Note: the PDK is modified. The flow below ran on ASAP7 with modified .lib files, in which the cells' delays, pin capacitances and power were randomly rescaled. The results are therefore not those of the original ASAP7. The other PDK files (.lef, .gds, wire RC) are unchanged.

### src/rtl/uart_rx_ctrl.sv
// rtl/uart_rx_ctrl.sv - UART_RX config owner with idle-guarded reconfiguration and FWFT byte FIFO (option: UART_RX_CTRL_FLUSH_ON_CFG_EN)
module uart_rx_ctrl #(
  parameter int FIFO_DEPTH = 4,
  parameter int IDLE_BITS  = 2,
  parameter int CNT_W      = 8
) (
  input  logic                          clk_based_on_prescale,
  input  logic                          asy_reset,
  input  logic                          RX_IN,
  input  logic                          cfg_req,
  input  logic [5:0]                    cfg_prescale,
  input  logic                          cfg_par_en,
  input  logic                          cfg_par_type,
  output logic                          cfg_ack,
  output logic                          cfg_err,
  output logic [5:0]                    prescale,
  output logic                          parity_enable,
  output logic                          parity_type,
  input  logic [7:0]                    rx_data,
  input  logic                          rx_valid,
  output logic [7:0]                    out_data,
  output logic                          out_valid,
  input  logic                          out_ready,
  output logic [$clog2(FIFO_DEPTH):0]   fifo_count,
  output logic [CNT_W-1:0]              overflow_cnt,
  output logic                          line_busy
);

  localparam int AW = $clog2(FIFO_DEPTH);
  localparam int CW = AW + 1;
  // wide enough for IDLE_BITS * largest 6-bit prescale
  localparam int QW = $clog2(IDLE_BITS * 63 + 1);

  typedef enum logic [2:0] {C_IDLE, C_WAIT, C_APPLY, C_ACK, C_DONE} cfg_state_t;

  cfg_state_t     state, state_nxt;
  logic           latch_en, apply_en, req_ok;
  logic [5:0]     lat_prescale;
  logic           lat_par_en, lat_par_type, err_q;
  logic [QW-1:0]  quiet, qt;
  logic           rx_valid_q, push_req, do_push, pop, full, drop, flush;
  logic [AW-1:0]  wr_ptr, rd_ptr;
  logic [7:0]     mem [FIFO_DEPTH];

  assign req_ok    = (cfg_prescale == 6'd8) || (cfg_prescale == 6'd16) || (cfg_prescale == 6'd32);
  assign qt        = QW'(IDLE_BITS) * QW'(prescale);
  assign line_busy = (quiet < qt);
  assign cfg_err   = cfg_ack & err_q;

  // Idle-line counter: counts consecutive RX_IN=1 cycles, saturating at the current threshold
  always_ff @(posedge clk_based_on_prescale or negedge asy_reset) begin
    if (!asy_reset)       quiet <= '0;
    else if (!RX_IN)      quiet <= '0;
    else if (quiet < qt)  quiet <= quiet + QW'(1);
    else                  quiet <= qt;
  end

  // Config FSM state register
  always_ff @(posedge clk_based_on_prescale or negedge asy_reset) begin
    if (!asy_reset) state <= C_IDLE;
    else            state <= state_nxt;
  end

  // Config FSM next state and strobes
  always_comb begin
    state_nxt = state;
    latch_en  = 1'b0;
    apply_en  = 1'b0;
    cfg_ack   = 1'b0;
    case (state)
      C_IDLE:  if (cfg_req) begin
                 latch_en  = 1'b1;
                 state_nxt = req_ok ? C_WAIT : C_ACK;
               end
      C_WAIT:  if (!line_busy) state_nxt = C_APPLY;
      C_APPLY: begin
                 apply_en  = 1'b1;
                 state_nxt = C_ACK;
               end
      C_ACK:   begin
                 cfg_ack   = 1'b1;
                 state_nxt = C_DONE;
               end
      C_DONE:  if (!cfg_req) state_nxt = C_IDLE;
      default: state_nxt = C_IDLE;
    endcase
  end

  // Request latch and active configuration driving UART_RX
  always_ff @(posedge clk_based_on_prescale or negedge asy_reset) begin
    if (!asy_reset) begin
      lat_prescale  <= 6'd8;
      lat_par_en    <= 1'b0;
      lat_par_type  <= 1'b0;
      err_q         <= 1'b0;
      prescale      <= 6'd8;
      parity_enable <= 1'b0;
      parity_type   <= 1'b0;
    end else begin
      if (latch_en) begin
        lat_prescale <= cfg_prescale;
        lat_par_en   <= cfg_par_en;
        lat_par_type <= cfg_par_type;
        err_q        <= ~req_ok;
      end
      if (apply_en) begin
        prescale      <= lat_prescale;
        parity_enable <= lat_par_en;
        parity_type   <= lat_par_type;
        err_q         <= 1'b0;
      end
    end
  end

`ifdef UART_RX_CTRL_FLUSH_ON_CFG_EN
  assign flush = apply_en;
`else
  assign flush = 1'b0;
`endif

  assign push_req  = rx_valid & ~rx_valid_q;
  assign out_valid = (fifo_count != '0);
  assign out_data  = mem[rd_ptr];
  assign full      = (fifo_count == CW'(FIFO_DEPTH));
  assign pop       = out_valid & out_ready & ~flush;
  assign do_push   = push_req & (~full | pop) & ~flush;
  assign drop      = push_req & full & ~pop & ~flush;

  // rx_valid edge detector so a stretched strobe captures one byte
  always_ff @(posedge clk_based_on_prescale or negedge asy_reset) begin
    if (!asy_reset) rx_valid_q <= 1'b0;
    else            rx_valid_q <= rx_valid;
  end

  // FIFO storage; contents are don't-care until counted valid
  always_ff @(posedge clk_based_on_prescale) begin
    if (do_push) mem[wr_ptr] <= rx_data;
  end

  // FIFO pointers, occupancy and saturating drop counter
  always_ff @(posedge clk_based_on_prescale or negedge asy_reset) begin
    if (!asy_reset) begin
      wr_ptr       <= '0;
      rd_ptr       <= '0;
      fifo_count   <= '0;
      overflow_cnt <= '0;
    end else if (flush) begin
      wr_ptr     <= '0;
      rd_ptr     <= '0;
      fifo_count <= '0;
    end else begin
      if (do_push) wr_ptr <= wr_ptr + AW'(1);
      if (pop)     rd_ptr <= rd_ptr + AW'(1);
      case ({do_push, pop})
        2'b10:   fifo_count <= fifo_count + CW'(1);
        2'b01:   fifo_count <= fifo_count - CW'(1);
        default: fifo_count <= fifo_count;
      endcase
      if (drop && (overflow_cnt != {CNT_W{1'b1}})) overflow_cnt <= overflow_cnt + CNT_W'(1);
    end
  end

endmodule

### config.mk
export PLATFORM = asap7
export DESIGN_NAME = uart_rx_ctrl
export DESIGN_NICKNAME = d
export VERILOG_FILES = /design/src/rtl/uart_rx_ctrl.sv
export SDC_FILE = /design/constraint.sdc
export NUM_CORES = 1
export LEC_CHECK = 0
export ABC_AREA = 1
export BUFFER_PORTS_ARGS = -buffer_cell BUFx2_ASAP7_75t_R
export CAP_MARGIN = 20
export CORE_ASPECT_RATIO = 1.1
export CORE_MARGIN = 2.5
export CORE_UTILIZATION = 59
export CORNER = WC
export CTS_CLUSTER_DIAMETER = 50
export CTS_CLUSTER_SIZE = 14
export DETAILED_ROUTE_END_ITERATION = 8
export PLACE_DENSITY_LB_ADDON = 0.05
export SYNTH_ARGS = -nofsm -noshare
export SYNTH_HDL_FRONTEND = slang
export SYNTH_SLANG_ARGS = --single-unit
export WC_NLDM_LIB_FILES = /design/modified/asap7sc7p5t_AO_RVT_SS_nldm_211120.lib /design/modified/asap7sc7p5t_INVBUF_RVT_SS_nldm_220122.lib /design/modified/asap7sc7p5t_OA_RVT_SS_nldm_211120.lib /design/modified/asap7sc7p5t_SIMPLE_RVT_SS_nldm_211120.lib /design/modified/asap7sc7p5t_SEQ_RVT_SS_nldm_220123.lib
### constraint.sdc
# times in ps, capacitances in fF
create_clock -name clk_based_on_prescale -period 780 [get_ports clk_based_on_prescale]
set_input_delay 117 -clock clk_based_on_prescale [delete_from_list [all_inputs] [get_ports clk_based_on_prescale]]
set_output_delay 117 -clock clk_based_on_prescale [all_outputs]
set_load 3 [all_outputs]
### asap7_excerpts/config.mk
# Excerpt of asap7/config.mk
# A value set with ?= is a default, which the design's own settings replace.
export DONT_USE_CELLS          = *x1p*_ASAP7* *xp*_ASAP7*
export DONT_USE_CELLS          += SDF* ICG*
export IO_PLACER_H             ?= M4
export IO_PLACER_V             ?= M5
export PLACE_DENSITY ?= 0.60
export MIN_ROUTING_LAYER       ?= M2
export MIN_CLK_ROUTING_LAYER   ?= M4
export MAX_ROUTING_LAYER       ?= M7
### asap7_excerpts/tech.lef
# Excerpt of asap7/lef/asap7_tech_1x_201209.lef
LAYER M1
  TYPE ROUTING ;
  DIRECTION VERTICAL ;
  PITCH 0.036 ;
  WIDTH 0.018 ;
END M1
LAYER M2
  TYPE ROUTING ;
  DIRECTION HORIZONTAL ;
  WIDTH 0.018 ;
  PITCH 0.045 0.036 ;
END M2
LAYER M3
  TYPE ROUTING ;
  DIRECTION VERTICAL ;
  PITCH 0.036 ;
  WIDTH 0.018 ;
END M3
LAYER M4
  TYPE ROUTING ;
  DIRECTION HORIZONTAL ;
  PITCH 0.048 ;
  WIDTH 0.024 ;
END M4
LAYER M5
  TYPE ROUTING ;
  DIRECTION VERTICAL ;
  PITCH 0.048 ;
  WIDTH 0.024 ;
END M5
LAYER M6
  TYPE ROUTING ;
  DIRECTION HORIZONTAL ;
  PITCH 0.064 ;
  WIDTH 0.032 ;
END M6
LAYER M7
  TYPE ROUTING ;
  DIRECTION VERTICAL ;
  PITCH 0.064 ;
  WIDTH 0.032 ;
  TYPE ROUTING ;
  DIRECTION VERTICAL ;
END M7
# Excerpt of asap7/lef/asap7sc7p5t_28_R_1x_220121a.lef
SITE asap7sc7p5t
  CLASS CORE ;
  SIZE 0.054 BY 0.270 ;
END asap7sc7p5t
### asap7_excerpts/setRC.tcl
# Excerpt of asap7/setRC.tcl
# Resistance in kohm and capacitance in fF, per um of wire. Final timing uses extracted values instead.
set_layer_rc -layer M2 -resistance 4.62311E-02 -capacitance 1.84542E-01
set_layer_rc -layer M3 -resistance 3.63251E-02 -capacitance 1.53955E-01
set_layer_rc -layer M4 -resistance 2.03083E-02 -capacitance 1.89434E-01
set_layer_rc -layer M5 -resistance 1.93005E-02 -capacitance 1.71593E-01
set_layer_rc -layer M6 -resistance 1.18619E-02 -capacitance 1.76146E-01
set_layer_rc -layer M7 -resistance 1.25311E-02 -capacitance 1.47030E-01
set_wire_rc -signal -resistance 3.23151E-02 -capacitance 1.73323E-01
set_wire_rc -clock -resistance 5.13971E-02 -capacitance 1.44549E-01
### asap7_excerpts/modified/cells.lib
/* modified .lib: these are not the original PDK's values */
/* An excerpt, not the whole library; the values are the modified ones that the flow read. Cells:
   for some kinds of gate, the type with the most total area after synthesis. Some cells of the
   worst setup path after synthesis are included. Delay tables are given for some arcs of that path,
   cut to the rows and columns near its slews and loads. The other tables are samples, cut to their
   first index points. All files have the units and conditions of the first. Everything else is left
   out. */
/* /design/modified/asap7sc7p5t_AO_RVT_SS_nldm_211120.lib (modified) */
library (asap7sc7p5t_AO_RVT_SS_nldm_211120) {
  delay_model : table_lookup;
  capacitive_load_unit (1,ff);
  leakage_power_unit : "1pW";
  time_unit : "1ps";
  voltage_unit : "1V";
  nom_voltage : 0.63;
  lu_table_template (delay_template_7x7_x1) {
    variable_1 : input_net_transition;
    variable_2 : total_output_net_capacitance;
  }
  power_lut_template (power_template_7x7_x1) {
    variable_1 : input_transition_time;
    variable_2 : total_output_net_capacitance;
  }
  cell (AO21x1_ASAP7_75t_R) {
    area : 0.08748;
    leakage_power () {
      value : 2489.09;
    }
    pin (Y) {
      direction : output;
      function : "(A1 * A2) + (B)";
      max_capacitance : 46.08;
      timing () {
        related_pin : "A1";
        timing_sense : positive_unate;
        timing_type : combinational;
        cell_fall (delay_template_7x7_x1) {
          index_1 ("20, 40, 80");
          index_2 ("0.72, 1.44, 2.88");
          values ( \
            "59.0749, 67.1048, 80.9215", \
            "69.4937, 77.5739, 91.4053", \
            "84.9219, 93.3677, 107.555" \
          );
        }
      }
      internal_power () {
        related_pin : "B";
        when : "(!A1 * !A2)";
        rise_power (power_template_7x7_x1) {
          index_1 ("5, 10, 20");
          index_2 ("0.72, 1.44");
          values ( \
            "0.0701823, 0.0724846", \
            "0.0681493, 0.0705407", \
            "0.0644116, 0.0665275" \
          );
        }
      }
    }
    pin (A1) {
      direction : input;
      capacitance : 0.612262;
    }
    pin (A2) {
      direction : input;
      capacitance : 0.62862;
    }
    pin (B) {
      direction : input;
      capacitance : 0.629678;
    }
  }
}
/* /design/modified/asap7sc7p5t_INVBUF_RVT_SS_nldm_220122.lib (modified) */
library (asap7sc7p5t_INVBUF_RVT_SS_nldm_211120) {
  lu_table_template (delay_template_7x7_x1) {
    variable_1 : input_net_transition;
    variable_2 : total_output_net_capacitance;
  }
  cell (BUFx12f_ASAP7_75t_R) {
    area : 0.26244;
    leakage_power () {
      value : 11768;
    }
    pin (Y) {
      direction : output;
      function : "A";
      max_capacitance : 368.64;
    }
    pin (A) {
      direction : input;
      capacitance : 2.82853;
    }
  }
  cell (BUFx2_ASAP7_75t_R) {
    area : 0.0729;
    pin (Y) {
      direction : output;
      function : "A";
      max_capacitance : 92.16;
      timing () {
        related_pin : "A";
        timing_sense : positive_unate;
        timing_type : combinational;
        cell_fall (delay_template_7x7_x1) {
          index_1 ("80, 160");
          index_2 ("5.76, 11.52");
          values ( \
            "78.3516, 96.1401", \
            "97.224, 115.471" \
          );
        }
      }
    }
    pin (A) {
      direction : input;
      capacitance : 0.65845;
    }
  }
  cell (INVx1_ASAP7_75t_R) {
    area : 0.04374;
    leakage_power () {
      value : 714.23;
    }
    pin (Y) {
      direction : output;
      function : "!A";
      max_capacitance : 46.08;
    }
    pin (A) {
      direction : input;
      capacitance : 0.71767;
    }
  }
  cell (INVx2_ASAP7_75t_R) {
    area : 0.05832;
    pin (Y) {
      direction : output;
      function : "!A";
      max_capacitance : 92.16;
      timing () {
        related_pin : "A";
        timing_sense : negative_unate;
        timing_type : combinational;
        cell_fall (delay_template_7x7_x1) {
          index_1 ("80, 160, 320");
          index_2 ("1.44, 2.88, 5.76");
          values ( \
            "43.5959, 59.0264, 81.8493", \
            "58.6675, 79.9243, 112.011", \
            "78.5561, 108.691, 153.529" \
          );
        }
      }
    }
    pin (A) {
      direction : input;
      capacitance : 1.37561;
    }
  }
}
/* /design/modified/asap7sc7p5t_OA_RVT_SS_nldm_211120.lib (modified) */
library (asap7sc7p5t_OA_RVT_SS_nldm_211120) {
  lu_table_template (delay_template_7x7_x1) {
    variable_1 : input_net_transition;
    variable_2 : total_output_net_capacitance;
  }
  cell (OA21x2_ASAP7_75t_R) {
    area : 0.10206;
    leakage_power () {
      value : 3543.87;
    }
    pin (Y) {
      direction : output;
      function : "(A1 * B) + (A2 * B)";
      max_capacitance : 92.16;
      timing () {
        related_pin : "A1";
        timing_sense : positive_unate;
        timing_type : combinational;
        cell_rise (delay_template_7x7_x1) {
          index_1 ("5, 10, 20");
          index_2 ("1.44, 2.88");
          values ( \
            "30.4993, 36.3595", \
            "32.0457, 37.914", \
            "35.5325, 41.3728" \
          );
        }
      }
    }
    pin (A1) {
      direction : input;
      capacitance : 0.682297;
    }
    pin (A2) {
      direction : input;
      capacitance : 0.722089;
    }
    pin (B) {
      direction : input;
      capacitance : 0.707039;
    }
  }
}
/* /design/modified/asap7sc7p5t_SIMPLE_RVT_SS_nldm_211120.lib (modified) */
library (asap7sc7p5t_SIMPLE_RVT_SS_nldm_211120) {
  lu_table_template (delay_template_7x7_x1) {
    variable_1 : input_net_transition;
    variable_2 : total_output_net_capacitance;
  }
  power_lut_template (power_template_7x7_x1) {
    variable_1 : input_transition_time;
    variable_2 : total_output_net_capacitance;
  }
  cell (AND2x2_ASAP7_75t_R) {
    area : 0.08748;
    leakage_power () {
      value : 1693.85;
    }
    pin (Y) {
      direction : output;
      function : "(A * B)";
      max_capacitance : 92.16;
      timing () {
        related_pin : "A";
        timing_sense : positive_unate;
        timing_type : combinational;
        cell_rise (delay_template_7x7_x1) {
          index_1 ("5, 10");
          index_2 ("1.44, 2.88");
          values ( \
            "28.8982, 34.6926", \
            "30.3545, 36.146" \
          );
        }
      }
    }
    pin (A) {
      direction : input;
      capacitance : 0.510145;
    }
    pin (B) {
      direction : input;
      capacitance : 0.559042;
    }
  }
  cell (NAND2x1_ASAP7_75t_R) {
    area : 0.08748;
    leakage_power () {
      value : 826.119;
    }
    pin (Y) {
      direction : output;
      function : "(!A) + (!B)";
      max_capacitance : 46.08;
      timing () {
        related_pin : "B";
        timing_sense : negative_unate;
        timing_type : combinational;
        cell_rise (delay_template_7x7_x1) {
          index_1 ("20, 40, 80");
          index_2 ("1.44, 2.88, 5.76");
          values ( \
            "26.7836, 38.2403, 60.669", \
            "35.2652, 47.067, 69.394", \
            "47.1746, 63.1506, 87.3412" \
          );
        }
      }
      internal_power () {
        related_pin : "B";
        rise_power (power_template_7x7_x1) {
          index_1 ("5, 10, 20");
          index_2 ("0.72, 1.44");
          values ( \
            "0.140899, 0.145306", \
            "0.135112, 0.14063", \
            "0.130619, 0.133595" \
          );
        }
      }
    }
    pin (A) {
      direction : input;
      capacitance : 1.3411;
    }
    pin (B) {
      direction : input;
      capacitance : 1.34044;
    }
  }
  cell (NOR2x1_ASAP7_75t_R) {
    area : 0.08748;
    leakage_power () {
      value : 2096.42;
    }
    pin (Y) {
      direction : output;
      function : "(!A * !B)";
      max_capacitance : 46.08;
      timing () {
        related_pin : "A";
        timing_sense : negative_unate;
        timing_type : combinational;
        cell_rise (delay_template_7x7_x1) {
          index_1 ("5, 10, 20");
          index_2 ("0.72, 1.44, 2.88");
          values ( \
            "20.7776, 27.7063, 41.4123", \
            "23.2094, 30.1895, 43.9519", \
            "27.4193, 34.4515, 48.2976" \
          );
        }
      }
    }
    pin (A) {
      direction : input;
      capacitance : 1.21286;
    }
    pin (B) {
      direction : input;
      capacitance : 1.23279;
    }
  }
  cell (OR3x1_ASAP7_75t_R) {
    area : 0.08748;
    leakage_power () {
      value : 1057.53;
    }
    pin (Y) {
      direction : output;
      function : "(A) + (B) + (C)";
      max_capacitance : 46.08;
      timing () {
        related_pin : "A";
        timing_sense : positive_unate;
        timing_type : combinational;
        cell_rise (delay_template_7x7_x1) {
          index_1 ("5, 10, 20");
          index_2 ("0.72, 1.44");
          values ( \
            "28.4912, 35.709", \
            "31.0741, 38.3274", \
            "36.2251, 43.4399" \
          );
        }
      }
    }
    pin (A) {
      direction : input;
      capacitance : 0.609589;
    }
    pin (B) {
      direction : input;
      capacitance : 0.567102;
    }
    pin (C) {
      direction : input;
      capacitance : 0.567681;
    }
  }
  cell (TIEHIx1_ASAP7_75t_R) {
    area : 0.04374;
    leakage_power () {
      value : 1.51222;
    }
    pin (H) {
      direction : output;
      function : "1";
    }
  }
  cell (XOR2x2_ASAP7_75t_R) {
    area : 0.16038;
    leakage_power () {
      value : 3061.12;
    }
    pin (Y) {
      direction : output;
      function : "(A * !B) + (!A * B)";
      max_capacitance : 92.16;
      timing () {
        related_pin : "A";
        timing_sense : positive_unate;
        timing_type : combinational;
        when : "!B";
        cell_rise (delay_template_7x7_x1) {
          index_1 ("5, 10, 20");
          index_2 ("1.44, 2.88");
          values ( \
            "37.5801, 44.5261", \
            "39.2371, 46.1683", \
            "42.0916, 49.0226" \
          );
        }
      }
    }
    pin (A) {
      direction : input;
      capacitance : 0.948926;
    }
    pin (B) {
      direction : input;
      capacitance : 1.00929;
    }
  }
}
/* /design/modified/asap7sc7p5t_SEQ_RVT_SS_nldm_220123.lib (modified) */
library (asap7sc7p5t_SEQ_RVT_SS_nldm_220123) {
  lu_table_template (delay_template_7x7) {
    variable_1 : input_net_transition;
    variable_2 : total_output_net_capacitance;
  }
  power_lut_template (passive_power_template_7x1) {
    variable_1 : input_transition_time;
  }
  cell (DFFASRHQNx1_ASAP7_75t_R) {
    area : 0.37908;
    leakage_power () {
      value : 4725.18;
    }
    pin (QN) {
      direction : output;
      function : "IQN";
      max_capacitance : 46.08;
      timing () {
        related_pin : "CLK";
        timing_sense : non_unate;
        timing_type : rising_edge;
        cell_rise (delay_template_7x7) {
          index_1 ("5, 10");
          index_2 ("1.44, 2.88, 5.76");
          values ( \
            "143.692, 166.882, 205.263", \
            "146.886, 170.069, 208.449" \
          );
        }
      }
    }
    pin (CLK) {
      direction : input;
      capacitance : 0.529458;
      internal_power () {
        when : "(!D * !RESETN * !SETN * !QN)";
        rise_power (passive_power_template_7x1) {
          index_1 ("5, 10, 20");
          values ( \
            "0.220759, 0.219124, 0.216534" \
          );
        }
      }
    }
    pin (D) {
      direction : input;
      capacitance : 0.643929;
    }
    pin (RESETN) {
      direction : input;
      capacitance : 0.858911;
    }
    pin (SETN) {
      direction : input;
      capacitance : 1.25222;
    }
    ff (IQN,IQNN) {
      clear : "!SETN";
      clocked_on : "CLK";
      next_state : "!D";
      preset : "!RESETN";
    }
  }
}
(results with the modified .lib)
### Use of the excerpt's cells after synthesis

Cells by type:

| cell type | number | area (um^2) |
|---|---|---|
| DFFASRHQNx1 | 43 | 16.300 |
| AO21x1 | 66 | 5.774 |
| NAND2x1 | 47 | 4.112 |
| NOR2x1 | 42 | 3.674 |
| OA21x2 | 27 | 2.756 |
| AND2x2 | 29 | 2.537 |
| XOR2x2 | 14 | 2.245 |
| INVx1 | 24 | 1.050 |
| BUFx12f | 2 | 0.525 |
| OR3x1 | 5 | 0.437 |
| INVx2 | 7 | 0.408 |
| BUFx2 | 4 | 0.292 |
| TIEHIx1 | 1 | 0.044 |
| types not in the excerpt (20) | 98 | 16.884 |
| all cells | 409 | 57.037 |

### Slew, load and delay along the worst setup path after synthesis

No wires, ideal clock.

| launch | value |
|---|---|
| path type | flip-flop to output port |
| launch clock arrival | 0.0 ps |

Arc by arc:

| cell type | arc | edge in and out | input slew (ps) | fanout | output load (fF) | cell delay (ps) | arrival at the output (ps) |
|---|---|---|---|---|---|---|---|
| DFFASRHQNx1 | CLK -> QN | rise -> rise | 0.0 | 8 | 5.76 | 202.0 | 202.0 |
| INVx2 | A -> Y | rise -> fall | 173.3 | 8 | 4.88 | 105.4 | 307.4 |
| BUFx2 | A -> Y | fall -> fall | 117.6 | 10 | 6.61 | 89.9 | 397.3 |
| AO21x1 | A1 -> Y | fall -> fall | 52.2 | 1 | 0.63 | 73.2 | 470.4 |
| AO21x1 | B -> Y | fall -> fall | 28.6 | 1 | 1.34 | 71.2 | 541.6 |
| NAND2x1 | B -> Y | fall -> rise | 40.1 | 1 | 3.00 | 48.0 | 589.6 |

| end of the path | value |
|---|---|
| arrival time | 589.6 ps |
| required time | 663.0 ps |
| setup slack | 73.4 ps |

(results with the modified .lib)
==> run metrics <==
outcome complete, but fails checks; failing checks negative setup slack; Setup violations, final 8; area of the multi-input gates approximately 28 um2; Setup Skew 16.6 ps; root buf cell BUFx2; Tot Pwr 0.547 mW; switch share 0.421; Vias 3,809; num rows 37; CTS sink count 75; ys flop type DFFASRHQNx1; post-route ant nets 0; Period minus WS final 794 ps; Final #Nets 576; most numerous cell in the Yosys netlist AO21x1; IR drop worst, VDD 3490 uV; Wirelength per Cell 1.64 um; post-synthesis cell area 57.0 um2; r2r startpoint fifo_count[2]; Leakage 810 nW; critical path's slowest cell DFFASRHQNx1; Clock power frac 0.092; DR DRC count 0; vias in the first global route between 3k and 4k; unrepaired setup endpoints after global routing yes; Crit. Startpoint rd_ptr[1]; CP Data Arrival Time slightly below 700 ps; Worst-path clk slew 77 ps; Least-Margin Pin Slew 270 ps; final hold violation count 0; Reg area 25.6 um2; hold slack 14.6 ps; GR Util All Layers 0.0587; Final Util 0.743; Seq pwr share 0.356; Die X-Extent 14.4 um; core area 92.8 um2; largest cells by area after synthesis DFFASRHQNx1 29%, DFFHQNx1 16%, AO21x1 10%; Worst slew margin 0.155; largest net degree at the start of global routing 24; Yosys top cell area share 0.286; mean number of vias per cell 6.02; Synth Register Bits 75; post-synth top area cell DFFASRHQNx1; Syn Inst Count 409; period utilization 1.02; Die ar. 220 um2; FF-to-FF path depth 5; YS warnings 1; antenna cells 0; CTS buffer count 9; Crit path largest cell delay around 220 ps; max-slew violation count 0; Initial DRC Count 87; Int Power 0.315 mW; CP cell instances BUFx5 > AO21x1 > AO21x1 > NAND2x1 > BUFx3; number of I/O pins 53; Layout area overhead 20.8%; combinational power share 0.552; PwrDens between 7000 and 8000 mW/mm2; input/output buffers 52; worst min-delay path class primary input to flop; Synth cell types 33; mean post-synth cell area 0.139 um2; # fillers 503; Startpoint Class flop; setup ws final -14.1 ps; Psw 0.230 mW; first-pass detailed-route iteration total 4; maxcap violations 0; Routed WL 1040 um; kind of critical path flop to primary output; global-route wire length before repair 1690 um; ys async rst share 0.573; Clk Latency, worst-skew pair around 140 ps; CTS Buffer Depth 2; WHS Path Cells 2; most frequent cells after synthesis 66 x AO21x1, 47 x NAND2x1, 43 x DFFASRHQNx1; Initial Util 0.615; Critical Path RT 663 ps; critical path peak fanout 11; DP HPWL 757 um; Critical Path Most Common Cell AO21x1; H-tree depth reported by CTS 3; Fmax 1.26 GHz; Chip Height 15.3 um; min-delay src cfg_prescale[3]; critical path endpoint category primary output; CTS tree built; part of the Yosys area used for sequential elements 0.449; routability cong. around 0.53; layout cell share with drive strength beyond 1 0.397; gr ovfl total 0
==> kinds of logic (layout without fill, tap and decap cells) <==
| logic type | count (synthesis) | after routing | share of synthesized area |
|---|---|---|---|
| AO/OA/AOI/OAI | 114 | 114 | 0.193 |
| XOR/XNOR | 19 | 19 | 0.0537 |
| buffers and inverters | 52 | 160 | 0.0667 |
| flip-flops | 75 | 75 | 0.449 |
| other | 1 | 43 | 0.000767 |
| AND/OR/NAND/NOR | 148 | 148 | 0.236 |
==> state kept, by name, summed over array words and instances (netlist names) <==
register       count
lat_par_type       1
fifo_count         3
quiet              7
prescale           6
parity_type        1
state              3
mem               32
overflow_cnt       8
rx_valid_q         1
lat_prescale       6
wr_ptr             2
rd_ptr             2
parity_enable      1
err_q              1
lat_par_en         1
==> layer usage <==
metal / global-route usage / routed length, um / vias to the layer above
M4: 0.0265 / 94 / 44
M7: 0 / 0 / -
M1: - / - / 1569
M6: 0 / 0 / 0
M3: 0.115 / 497 / 164
M5: 0.0242 / 55 / 0
M2: 0.121 / 393 / 2032
==> cells in the final DEF, fill, tap and decap left out, types with 2 or more instances in the layout <==
master       instances
DFFHQNx1            32
AND2x2              29
OR3x1                5
OAI21x1             19
AND3x1              12
NOR2x1              42
XOR2x2              14
INVx2                9
DFFASRHQNx1         43
TIEHIx1             43
INVx1               20
AND3x2               2
OA21x2              27
AO21x1              66
BUFx6f               2
BUFx2              103
XNOR2x2              4
INVx3                5
NAND2x2              3
NAND2x1             47
INVx4                3
INVx6                2
AND4x1               4
BUFx3               11
==> worst max-delay path: cells and delay by family, from the launching register on <==
kind | cells | cell delay (ps)
flops | 1 | 220
compound gates | 2 | 146
buf+inv | 2 | 137
simple gates | 1 | 36
==> final cells by class <==
type	instances	area share
clock buffers	14	0.0174
clock inverters	2	0.00212
inverters	38	0.0328
multi-input cells	281	0.400
flip-flops and latches	75	0.372
well taps	74	0.0313
tie cells	43	0.0273
repair buffers	106	0.117
==> timing repair <==
item                                    4_1_cts  5_1_grt
endpoints found under the setup margin        9        8
resized for setup                            18        0
hold endpoints to repair                     44        4
hold buffers                                 18        4
setup buffers                                25        0
==> power groups by stage <==
stage               sequential [mW]  clock, mW  combinational, mW
floorplan                     0.199          0              0.242
global placement              0.200          0              0.277
detailed placement            0.200          0              0.279
CTS                           0.195     0.0511              0.303
global route                  0.198     0.0544              0.317
finish                        0.195     0.0504              0.302
==> final timing paths <==
check                             endpoint  slack [ps]
setup / recovery               out_data[5]         -14
hold / removal             lat_prescale[3]          15
setup reg to reg                 mem[0][6]          80
hold reg to reg                  mem[3][2]         153
max in group asynchronous         state[2]         577
min in group asynchronous      prescale[3]          15
==> per-stage QoR <==
stage / cell area, um2 / setup slack, ps / TNS [ps] / instances
2_1_floorplan: 58.9 / 73.4 / 0 / 451
3_3_place_gp: 63.7 / 114 / 0 / 570
3_5_place_dp: 63.7 / 102 / 0 / 570
4_1_cts: 68.6 / -18.3 / -101 / 629
5_1_grt: 68.9 / -51.4 / -362 / 633
6_report: 68.9 / -14.1 / -82.1 / 633
Power figures use the tool's default switching activity.
